`src/rtl/mult4u_acc_stage.sv`:
```
// mult4u_acc_stage: accumulate stage behind the unsigned 4x4 multiplier.
// Sums a group of handshaked products and presents the group total downstream.
// Groups close after LEN accepted beats or on a beat marked in_last.
// Optional feature: define MULT4U_RESIDUE_CHK_EN to enable a mod-3 residue check of
// each product. The check drives out_err and err_cnt. Without the macro, both are tied to 0.
module mult4u_acc_stage #(
  parameter int LEN   = 4,
  parameter int ACC_W = 12
) (
  input  logic             clk,
  input  logic             rst_n,
  input  logic             in_valid,
  output logic             in_ready,
  input  logic [3:0]       in_a,
  input  logic [3:0]       in_b,
  input  logic [7:0]       in_p,
  input  logic             in_last,
  output logic             out_valid,
  input  logic             out_ready,
  output logic [ACC_W-1:0] out_sum,
  output logic             out_ovf,
  output logic             out_err,
  output logic [7:0]       err_cnt
);

  typedef enum logic {
    ACCUM = 1'b0,
    HOLD  = 1'b1
  } state_t;

  localparam logic [8:0] LEN_W = 9'(LEN);

  state_t           r_state;
  state_t           w_state_next;
  logic [ACC_W-1:0] r_acc;
  logic [7:0]       r_cnt;
  logic             r_ovf;

  logic             w_accept;
  logic             w_take;
  logic             w_close;
  logic [ACC_W:0]   w_sum_ext;
  logic [8:0]       w_cnt_inc;

  // Handshake qualifiers depend only on registered state and the sampled inputs.
  assign w_accept  = in_valid & (r_state == ACCUM);
  assign w_take    = out_ready & (r_state == HOLD);
  // One extra bit on the sum exposes the carry out of the accumulator's MSB.
  assign w_sum_ext = {1'b0, r_acc} + {{(ACC_W-7){1'b0}}, in_p};
  assign w_cnt_inc = {1'b0, r_cnt} + 9'd1;
  assign w_close   = in_last | (w_cnt_inc == LEN_W);

  // State register.
  always_ff @(posedge clk or negedge rst_n) begin
    if (!rst_n) begin
      r_state <= ACCUM;
    end else begin
      r_state <= w_state_next;
    end
  end

  // Next state: close the group on the last accepted beat, reopen when the result is taken.
  always_comb begin
    w_state_next = r_state;
    case (r_state)
      ACCUM: if (w_accept && w_close) w_state_next = HOLD;
      HOLD:  if (out_ready)           w_state_next = ACCUM;
      default: w_state_next = ACCUM;
    endcase
  end

  // Accumulator, beat counter and sticky overflow. The take edge clears them for the next group.
  always_ff @(posedge clk or negedge rst_n) begin
    if (!rst_n) begin
      r_acc <= '0;
      r_cnt <= 8'd0;
      r_ovf <= 1'b0;
    end else if (w_take) begin
      r_acc <= '0;
      r_cnt <= 8'd0;
      r_ovf <= 1'b0;
    end else if (w_accept) begin
      r_acc <= w_sum_ext[ACC_W-1:0];
      r_cnt <= w_cnt_inc[7:0];
      if (w_sum_ext[ACC_W]) r_ovf <= 1'b1;
    end
  end

  assign in_ready  = (r_state == ACCUM);
  assign out_valid = (r_state == HOLD);
  assign out_sum   = r_acc;
  assign out_ovf   = r_ovf;

`ifdef MULT4U_RESIDUE_CHK_EN
  logic       r_err;
  logic [7:0] r_err_cnt;
  logic [3:0] w_res_prod;
  logic       w_mismatch;

  function automatic logic [1:0] mod3(input logic [7:0] v);
    logic [7:0] r;
    r = v % 8'd3;
    return r[1:0];
  endfunction

  // The residue of the product must equal the product of the operand residues, mod 3.
  assign w_res_prod = {2'b00, mod3({4'b0000, in_a})} * {2'b00, mod3({4'b0000, in_b})};
  assign w_mismatch = (mod3({4'b0000, w_res_prod}) != mod3(in_p));

  // Per-group sticky error flag. It includes a mismatch on the closing beat.
  always_ff @(posedge clk or negedge rst_n) begin
    if (!rst_n) begin
      r_err <= 1'b0;
    end else if (w_take) begin
      r_err <= 1'b0;
    end else if (w_accept && w_mismatch) begin
      r_err <= 1'b1;
    end
  end

  // Lifetime mismatch counter. It saturates at 255 and only reset clears it.
  always_ff @(posedge clk or negedge rst_n) begin
    if (!rst_n) begin
      r_err_cnt <= 8'd0;
    end else if (w_accept && w_mismatch && (r_err_cnt != 8'hFF)) begin
      r_err_cnt <= r_err_cnt + 8'd1;
    end
  end

  assign out_err = r_err;
  assign err_cnt = r_err_cnt;
`else
  // Operands are only needed by the residue checker.
  logic w_unused_operands;
  assign w_unused_operands = ^{in_a, in_b};
  assign out_err = 1'b0;
  assign err_cnt = 8'd0;
`endif

endmodule

```
`config.mk`:
```
export PLATFORM = ihp-sg13g2
export DESIGN_NAME = mult4u_acc_stage
export DESIGN_NICKNAME = d
export VERILOG_FILES = /design/src/rtl/mult4u_acc_stage.sv
export SDC_FILE = /design/constraint.sdc
export NUM_CORES = 1
export LEC_CHECK = 0
export BUFFER_PORTS_ARGS = -buffer_cell sg13g2_buf_1
export CAP_MARGIN = 20
export CORE_UTILIZATION = 40
export CTS_BUF_LIST = sg13g2_buf_8 sg13g2_buf_16
export DETAILED_ROUTE_END_ITERATION = 8
export GPL_ROUTABILITY_DRIVEN = 0
export GPL_TIMING_DRIVEN = 1
export SLEW_MARGIN = 20
export SYNTH_ARGS = -nofsm -noshare
export SYNTH_HDL_FRONTEND = slang
export SYNTH_SLANG_ARGS = --single-unit
```
`constraint.sdc`:
```
create_clock -name clk -period 1.8 [get_ports clk]
set_input_delay 0.54 -clock clk [delete_from_list [all_inputs] [get_ports clk]]
set_output_delay 0.54 -clock clk [all_outputs]
set_load 0.05 [all_outputs]
```
==> results.md, run 1 <==
* Hold_sp: out_ovf
* Post-synthesis compound-gate area fraction at between 10% and 20%
* WL Metal2 at between 2000 and 3000 um
* Critical Path RT at 1.82 ns
* XOR/XNOR share of the synthesized area at around 6.6%
* Mux share of post-synthesis cell area at under 10%
* Largest net degree at the start of global routing at 9
* Warnings, synthesis at 1
* Power density cells at 669 nW/um2
* Relative slew slack at around 83%
* Syn Area/Cell at between 10 and 15 um2
* Vias in the first global route at 1316
* DRT iter0 DRCs at 56
* Final hold vios at 0
* TritonCTS clock tree: built
* I/O pins at 45
* WL final at between 4000 and 5000 um
* Final total negative setup slack at 0 ns
* Overall Global Routing Usage at roughly 5.3%
* CP Capture Type: flop
* Share of post-route cells with drive strength above 1 at 5.29%
* Simple-Gate Fraction of Synth Area at between 20% and 30%
* CP max FO at 3
* Tap Count at 0
* Area after DPL at 2900 um2
* Overflow left after global routing at 0
* Metal4 routed WL at around 150 um
* P_leak at 220 nW
* WP data arrival at ~1.6 ns
* Core area at approximately 6400 um2
* Vias at roughly 1300
* First drt pass iteration count at 4
* Slew @ Worst Pin at approximately 0.43 ns
* Horiz. Die Dim at approximately 120 um
* DR DRC count at 0
* Critical R2R Launch: out_sum[6]
* Setup Buffers After CTS at 0
* Metal3 wire length at 1940 um
* IO buf count at 27
* Critical Path Source: in_p[1]
* Worst min-delay path class: reg2reg
* RSZ-0062 raised after global routing: false
* Clock-pin transition on the worst setup and hold timing paths at 0.03 ns
* Die Area at ~14000 um2
* Tcrit/Tclk final at 86.3%
* Clk_skew at slightly below 0.002 ns
* First-pass GRT wire length at 8190 um
* CTS Hold Buffers Added at 0
* # rows at 21
* Wirelength per Cell at roughly 22 um
* Max-fanout violation count at 0
* Inserted Diodes at 0
* Mapped cell area at about 2600 um2
* Hold depth at 2
* Post-route ant nets at 0
* Highest Signal Layer: Metal4
* Ys flop type: dfrbpq_1
* Num CTS Buffers at 5
* RR Endpoint: out_sum[11]
* Dpl hpwl at 3940 um
* Status: finished, final reports clean
* CTS H-tree lvls at 2
* Crit path time final at approximately 1.6 ns
* Clock Latency Late Sink at approximately 0.14 ns
* Layout Nets at 248
* Crit Path Class: in2reg
* Register area share after synthesis at around two fifths
* R2R setup slack at 0.50 ns
* Design area at 3030 um2
* Slew Limit Fails at 0
* Die Ht at 116 um
* Post-Syn Instances at between 150 and 200
* Clock Tree Buf Depth at 2
* Largest family of logic cells by synthesized area: simple AND/OR/NAND/NOR gates
* Worst Reg-to-Reg Cells at 6
* Netlist cell types at 27
* Initial antenna violation count at 0
* Synth Register Bits at 22
* Clock Tree Root: buf_8
* Max-Cap Viols at 0
* Initial Utilization at about two fifths
* Startpoint types: input pin
* Via-to-Cell Ratio at 5.78
* Peak VDD IR at ~0.019 V
* Worst Hold End: out_ovf
* Post-cts sizing count at 0
* Final Setup Violations at 0
* Area grow syn2layout at 14.5%
* Max Freq at 644 MHz
* Sink Count at 22
==> area by class of cell <==
cell class	instances	area, um2
repair buffers	40	290
inverters	7	38.1
multi-input cells	142	1430
fillers	415	3370
flip-flops and latches	22	1080
tie cells	9	65.3
clock buffers	5	118
clock inverters	2	10.9
==> worst max-delay path by stage <==
stage	depth (start not counted)	end	slack, ns
global placement	8	out_sum[7]	0.14
CTS	7	out_sum[11]	0.25
floorplan	6	out_sum[11]	0.22
global route	7	out_sum[11]	0.15
finish	7	out_sum[11]	0.25
detailed placement	7	out_sum[11]	0.11
==> cell usage in the layout (no fill, tap or decap) <==
cell type	count
and2_1	3
xnor2_1	8
nor2_1	23
nor3_1	1
dfrbpq_1	22
xor2_1	4
a22oi_1	2
and3_1	2
nand2_1	24
a21o_1	5
nand4_1	2
tielo	9
inv_1	9
nor4_2	3
nor4_1	2
nor2b_1	1
nand3_1	12
a221oi_1	3
nand2b_1	3
mux2_1	4
buf_8	5
buf_1	40
or3_2	2
or3_1	2
o21ai_1	25
a21oi_1	9
or4_2	2
==> metrics by stage <==
stage	setup slack, ns	hold WS [ns]	util [%]	instances	power [mW]
finish	0.247	0.282	47.3	227	2.03
global route	0.150	0.295	47.3	227	2.16
detailed placement	0.113	0.276	45.3	220	1.71
global placement	0.138	0.275	45.3	220	1.69
floorplan	0.223	0.282	-	192	1.52
CTS	0.255	0.284	47.3	227	2.04
==> metal layers <==
metal / global-route usage (%) / up-vias
Metal1: - / 727
Metal2: 15.2 / 571
Metal3: 7.26 / 14
Metal4: 0 / 0
Metal5: 0 / -
==> cell usage after synthesis, types with 2 or more instances <==
library cell | instances | area share [%]
nor4_2 | 3 | 2.5
nand3_1 | 12 | 4.1
nor4_1 | 2 | 0.82
and3_1 | 2 | 0.96
a21oi_1 | 9 | 3.1
mux2_1 | 4 | 2.7
or3_2 | 2 | 1.1
xor2_1 | 4 | 2.2
buf_1 | 11 | 3.0
a21o_1 | 5 | 2.4
xnor2_1 | 8 | 4.4
a221oi_1 | 3 | 1.6
nor2_1 | 23 | 6.3
dfrbpq_1 | 22 | 41
nand2b_1 | 3 | 1.0
or3_1 | 2 | 0.96
nand4_1 | 2 | 0.82
nand2_1 | 24 | 6.6
o21ai_1 | 25 | 8.6
a22oi_1 | 2 | 0.82
inv_1 | 7 | 1.4
or4_2 | 2 | 1.2
and2_1 | 3 | 1.0
==> kinds of logic (layout without fill, tap and decap cells) <==
group	after synthesis	count (layout)
other	1	9
DFF	22	22
and+or+nand+nor	82	82
buffers and inverters	19	54
xor gates and xnor gates	12	12
AOI/OAI and AO/OA	44	44
muxes	4	4
==> state kept, by name (all words and copies together), names as in the netlist <==
register	count
out_ovf	1
out_sum	12
out_valid	1
r_cnt	8
==> report_power, final <==
group          switching [mW]  internal, mW
clock network           0.121         0.208
registers               0.107         0.852
logic                   0.488         0.250
==> critical path: stages <==
cell	delay [ns]
buf_1	0.08
a22oi_1	0.12
nor4_2	0.23
nor4_2	0.11
nor4_2	0.19
nand3_1	0.14
mux2_1	0.16
(Power assumes the default switching activity.)
==> run 2, diff against run 1 <==
Clock period 1.8 ns to 1.6 ns, I/O delays scaled along.
==> results.md, run 2 (synthesized netlist as in run 1, its figures left out) <==
* Sink Count at 22
* Num CTS Buffers at 5
* Power density cells at roughly 740 nW/um2
* R2R setup slack at between 0.3 and 0.4 ns
* Max FFs per register at 12
* Setup Buffers After CTS at 0
* Fill cells at 393
* Startpoint types: input pin
* Critical R2R Launch: out_sum[1]
* Vias in the first global route at 1324
* I/O pins at 45
* Sw Share at between 30% and 40%
* Clock Latency Late Sink at between 0.1 and 0.15 ns
* Crit path time final at about 1.4 ns
* Clk_skew at between 0.0015 and 0.002 ns
* Worst min-delay path class: reg2reg
* Worst setup margin at around 0.16 ns
* Worst hold slack at approximately 0.28 ns
* DP Cell Count at about 230
* Tap Count at 0
* Crit Path Class: in2reg
* Clock Tree Root: buf_8
* RR Endpoint: out_sum[10]
* IO buf count at 27
* Core area at approximately 6400 um2
* WL Metal2 at 2800 um
* Highest Signal Layer: Metal4
* TritonCTS clock tree: built
* Tcrit/Tclk final at about nine tenths
* CP Capture Type: flop
* Slew Limit Fails at 0
* RSZ-0062 raised after global routing: false
* Seq pwr share at between 40% and 50%
* Post-route ant nets at 0
* CTS Hold Buffers Added at 0
* Relative slew slack at between 80 and 90%
* CTS H-tree lvls at 2
* Inserted Diodes at 0
* Max-fanout violation count at 0
* DRT iter0 DRCs at 44
* Max Freq at between 600 and 700 MHz
* Area grow syn2layout at 17.1%
* Worst Reg-to-Reg Cells at 7
* Overflow left after global routing at 0
* Internal power at 1.48 mW
* Final Setup Violations at 0
* Worst path max stage delay at between 0.15 and 0.2 ns
* Metal3 wire length at about 2000 um
* Horiz. Die Dim at about 120 um
* # rows at 21
* Place WS at approximately 0.017 ns
* Clock-pin transition on the worst setup and hold timing paths at about 0.030 ns
* Peak VDD IR at slightly below 0.009 V
* Max-Cap Viols at 0
* Status: finished, final reports clean
* Post-cts sizing count at 0
* Commonest cells after routing, fill and taps aside: 46 x buf_1, 25 x o21ai_1, 24 x nand2_1, 23 x nor2_1, 22 x dfrbpq_1
* Worst path buffer plus inverter count at 3
* Clock Tree Buf Depth at 2
* Combinational share of power at between 30% and 40%
* Critical Path RT at ~1.6 ns
* Die Ht at about 120 um
* Overall Global Routing Usage at under 10%
* CP cell instances: buf_1 > buf_2 > a21oi_1 > o21ai_1 > nor4_2 > nor4_2 > buf_1 > a21o_1 > o21ai_1
* WP data arrival at 1.46 ns
* Wirelength per Cell at between 20 and 25 um
* Final cell utilization of the core at 48.4%
* DR DRC count at 0
* CP Depth at 9
* Metal4 routed WL at roughly 14 um
* Layout Nets at 257
* Share of post-route cells with drive strength above 1 at 6.36%
* Die Area at 13500 um2
* Total net switching power at roughly 800 uW
* Slew @ Worst Pin at roughly 0.27 ns
* Final total negative setup slack at 0 ns
* Vias at between 1000 and 1500
* First-pass GRT wire length at between 7000 and 8000 um
* CP max FO at 6
* WL final at ~4800 um
* Initial antenna violation count at 0
* Destination of the critical timing path: out_sum[10]
* Critical path's slowest cell: nor4_2
* Most common cell after layout, fill and taps aside: buf_1
* Kind of cell adding the most delay to the critical path: compound AO/OA/AOI/OAI gates
* Via-to-Cell Ratio at roughly 5.6
* P_leak at 217 nW
* Largest net degree at the start of global routing at 9
* First drt pass iteration count at 4
* Initial Utilization at 41.3%
* Post-Layout Cell Count at between 200 and 250
* Final hold vios at 0
* Clock Power Share at 16.2%
* Critical Path Source: in_p[4]
* Dpl hpwl at around 3800 um
[run 2: worst min-delay path by stage]
| stage | startpoint | end | slack [ns] | cells after the start |
|---|---|---|---|---|
| floorplan | r_cnt[0] | r_cnt[0] | 0.28 | 1 |
| global placement | out_ovf | out_ovf | 0.28 | 2 |
| detailed placement | out_ovf | out_ovf | 0.28 | 2 |
| CTS | out_ovf | out_ovf | 0.28 | 2 |
| global route | out_ovf | out_ovf | 0.29 | 2 |
| finish | out_ovf | out_ovf | 0.28 | 2 |
[run 2: per-layer routing]
| metal | vias up | global-route usage (%) |
|---|---|---|
| Metal5 | - | 0 |
| Metal2 | 571 | 13.5 |
| Metal3 | 8 | 7.26 |
| Metal1 | 748 | - |
| Metal4 | 0 | 0 |
[run 2: final cells by class]
type,instances,area (um2),share of cell area (%)
multi-input combinational,142,1430,46.1
sequential,22,1080,34.8
timing repair buffer,49,361,11.7
clock buffer,5,118,3.81
tie,9,65.3,2.11
inverter,7,38.1,1.23
clock inverter,2,10.9,0.351
[run 2: worst register-to-register path: cells and delay by family, from the launching register on]
| kind | cells | stage delay, ns |
|---|---|---|
| AND/OR/NAND/NOR | 3 | 0.51 |
| buffers and inverters | 1 | 0.13 |
| flip-flops | 1 | 0.22 |
| AO/OA/AOI/OAI | 3 | 0.27 |
[run 2: per-stage QoR]
stage          cell area (um2)  total power [mW]
6_report                  3100              2.28
5_1_grt                   3100              2.42
3_5_place_dp              2970              1.93
4_1_cts                   3100              2.30
3_3_place_gp              2970              1.92
2_1_floorplan             2700              1.71
[run 2: power groups by stage]
stage	Sequential, mW	Combinational (mW)	Clock, mW
6_report	1.08	0.834	0.370
5_1_grt	1.10	0.918	0.400
4_1_cts	1.08	0.841	0.379
3_5_place_dp	1.09	0.839	0
3_3_place_gp	1.08	0.834	0
2_1_floorplan	1.26	0.444	0
==> run 3, diff against run 2 <==
Settings changed: ABC_AREA from default to 1.
==> results.md, run 3 <==
* Status: finished, final reports clean
* R2R setup slack at 0.21 ns
* Crit Path Class: in2reg
* Tap Count at 0
* DRT iter0 DRCs at between 60 and 70
* Worst path buffer plus inverter count at 2
* Sink Count at 22
* Worst path max stage delay at roughly 0.14 ns
* CTS Hold Buffers Added at 0
* I/O pins at 45
* Num CTS Buffers at 5
* Initial Utilization at 42.5%
* Vias at approximately 1200
* Syn Area/Cell at about 13 um2
* Critical path's slowest cell: o21ai_1
* Power density cells at 770 nW/um2
* Commonest cells after routing, fill and taps aside: 48 x buf_1, 31 x nand2_1, 26 x inv_1, 22 x dfrbpq_1, 18 x nor2_1
* Final cell utilization of the core at between 50% and 60%
* Max-Cap Viols at 0
* CTS H-tree lvls at 2
* Wirelength per Cell at 20.0 um
* Most frequent cell after synthesis: nand2_1
* Kind of cell adding the most delay to the critical path: simple AND/OR/NAND/NOR gates
* Hold_sp: r_cnt[5]
* First-pass GRT wire length at roughly 7400 um
* Worst setup margin at approximately 0.044 ns
* Clk_skew at approximately 0.0019 ns
* Cell taking the most area after synthesis: dfrbpq_1
* Largest net degree at the start of global routing at 9
* Sw Share at a little over a third
* First drt pass iteration count at 4
* Area grow syn2layout at 23.7%
* Layout Nets at between 200 and 300
* Critical Path Most Common Cell: nand2_2
* Core area at between 5000 and 6000 um2
* Hold depth at 2
* CP Capture Type: flop
* Post-route ant nets at 0
* Crit path time final at 1.56 ns
* Initial antenna violation count at 0
* Slew Limit Fails at 0
* Relative slew slack at between 90% and 100%
* Register area share after synthesis at between 40% and 50%
* Most common cell after layout, fill and taps aside: buf_1
* Clock Tree Buf Depth at 2
* Critical Path RT at between 1.5 and 2 ns
* Max FFs per register at 12
* Final hold vios at 0
* RSZ-0062 raised after global routing: true
* Ys flop type: dfrbpq_1
* Internal power at 1.44 mW
* Final Setup Violations at 0
* Inserted Diodes at 0
* Final total negative setup slack at 0 ns
* Vias in the first global route at around 1200
* P_leak at about 170 nW
* Slew @ Worst Pin at 0.228 ns
* Most frequent cells after synthesis: 31 x nand2_1, 24 x inv_1, 22 x dfrbpq_1, 20 x nor2_1, 13 x o21ai_1
* Worst Reg-to-Reg Cells at 14
* Horiz. Die Dim at around 110 um
* Die Ht at 111 um
* Seq pwr share at a little under half
* Overflow left after global routing at 0
* Clock Latency Late Sink at about 0.14 ns
* Mapped cell area at 2320 um2
* Place WS at -0.110 ns
* Critical R2R Launch: out_sum[1]
* WP data arrival at 1.59 ns
* Startpoint types: input pin
* RR Endpoint: out_sum[11]
* Combinational share of power at between 30 and 40%
* Share of the synthesized area in the top cell type at a little under half
* DR DRC count at 0
* Share of post-route cells with drive strength above 1 at 8.30%
* Overall power at 2.21 mW
* Post-Syn Instances at 172
* Warnings, synthesis at 1
* WL final at 4580 um
* Clock Tree Root: buf_8
* Peak VDD IR at about 0.005 V
* Worst Hold End: r_cnt[5]
* Synth top area cells: dfrbpq_1 47%, nand2_1 9.7%, nor2_1 6.3%, inv_1 5.6%, o21ai_1 5.1%
* CP cell instances: buf_16 > nand2_2 > o21ai_1 > nand2_2 > nand2_2 > nand2_2 > nand2_2 > nand3_1 > nand2_1 > nand2_2 > nand2_2 > nand3_1 > nor3_2 > buf_1 > nor2_1
* Worst min-delay path class: reg2reg
* # rows at 19
* Synth Register Bits at 22
* TritonCTS clock tree: built
* Clock-pin transition on the worst setup and hold timing paths at about 0.030 ns
* Dpl hpwl at between 3000 and 4000 um
* Total net switching power at roughly 770 uW
* Max-fanout violation count at 0
* Tcrit/Tclk final at a little over nine tenths
* CP max FO at 3
* Via-to-Cell Ratio at between 5 and 6
* Die Area at 12300 um2
* Overall Global Routing Usage at under 10%
* Max Freq at approximately 640 MHz
* Clock Power Share at approximately 17%
* Netlist cell types at 22
* IO buf count at 27
## run 3: changes by cell type in the layout (fill, tap and decap cells not counted), moves of 3 or more
cell / before / now
inv_1: 9 / 26
nor4_2: 3 / 0
nand2_2: 0 / 7
xnor2_1: 8 / 2
mux2_1: 4 / 0
nor2_1: 23 / 18
o21ai_1: 25 / 13
nor3_1: 1 / 8
nand2_1: 24 / 31
nand3_1: 12 / 5
nor2b_1: 1 / 6
## run 3: timing repair
item / CTS / global route
gates resized for setup: 0 / 7
setup buffers: 0 / 1
endpoints found under the setup margin: 0 / 7
## run 3: worst max-delay path by stage
| stage | cells after the start | to | startpoint | slack, ns |
|---|---|---|---|---|
| 2_1_floorplan | 14 | out_sum[10] | in_p[0] | 0.08 |
| 3_3_place_gp | 15 | out_ovf | in_p[0] | -0.06 |
| 3_5_place_dp | 15 | out_ovf | in_p[0] | -0.11 |
| 4_1_cts | 15 | out_ovf | in_p[0] | 0.04 |
| 5_1_grt | 15 | out_ovf | in_p[0] | -0.07 |
| 6_report | 15 | out_sum[11] | in_p[0] | 0.04 |
## run 3: per-stage QoR
step / instances / hold slack [ns] / cell area (um2)
after floorplan: 180 / 0.275 / 2380
after global placement: 221 / 0.286 / 2670
after detailed placement: 221 / 0.296 / 2670
after CTS: 228 / 0.304 / 2800
after global routing: 229 / 0.326 / 2870
final: 229 / 0.304 / 2870
## run 3: final cells by class
| type | count | area (um2) |
|---|---|---|
| clock buffer | 5 | 118 |
| clock inverter | 2 | 10.9 |
| fill | 322 | 2580 |
| inverter | 24 | 131 |
| multi-input combinational | 115 | 1030 |
| sequential | 22 | 1080 |
| tie | 9 | 65.3 |
| timing repair buffer | 52 | 435 |
## run 3: logic make-up (layout without fill, tap and decap cells)
group,count (synthesis),after routing,share of synthesized area [%]
compound gates,28,28,11.9
xor+xnor,4,4,2.51
buf+inv,34,83,9.08
flops,22,22,46.5
other cells,1,9,0.313
simple gates,83,83,29.7
## run 3: metal layers
metal   wire length, um  GRT usage [%]  vias to the layer above
Metal2             2540           14.1                      527
Metal4              167              0                        0
Metal1                -              -                      662
Metal5                0              0                        -
Metal3             1880           8.21                       40
## run 3: worst register-to-register path, delay by kind of cell, from the launching register on
| family | cells | stage delay (ns) |
|---|---|---|
| flip-flops | 1 | 0.21 |
| AND/OR/NAND/NOR | 12 | 0.82 |
| AO/OA/AOI/OAI | 1 | 0.14 |
| buffers and inverters | 1 | 0.10 |
## run 3: power groups by stage
stage	registers, mW	clock network [mW]	logic (mW)
2_1_floorplan	1.21	0	0.384
3_3_place_gp	1.03	0	0.770
3_5_place_dp	1.04	0	0.791
4_1_cts	1.04	0.386	0.795
5_1_grt	1.05	0.410	0.881
6_report	1.03	0.374	0.801
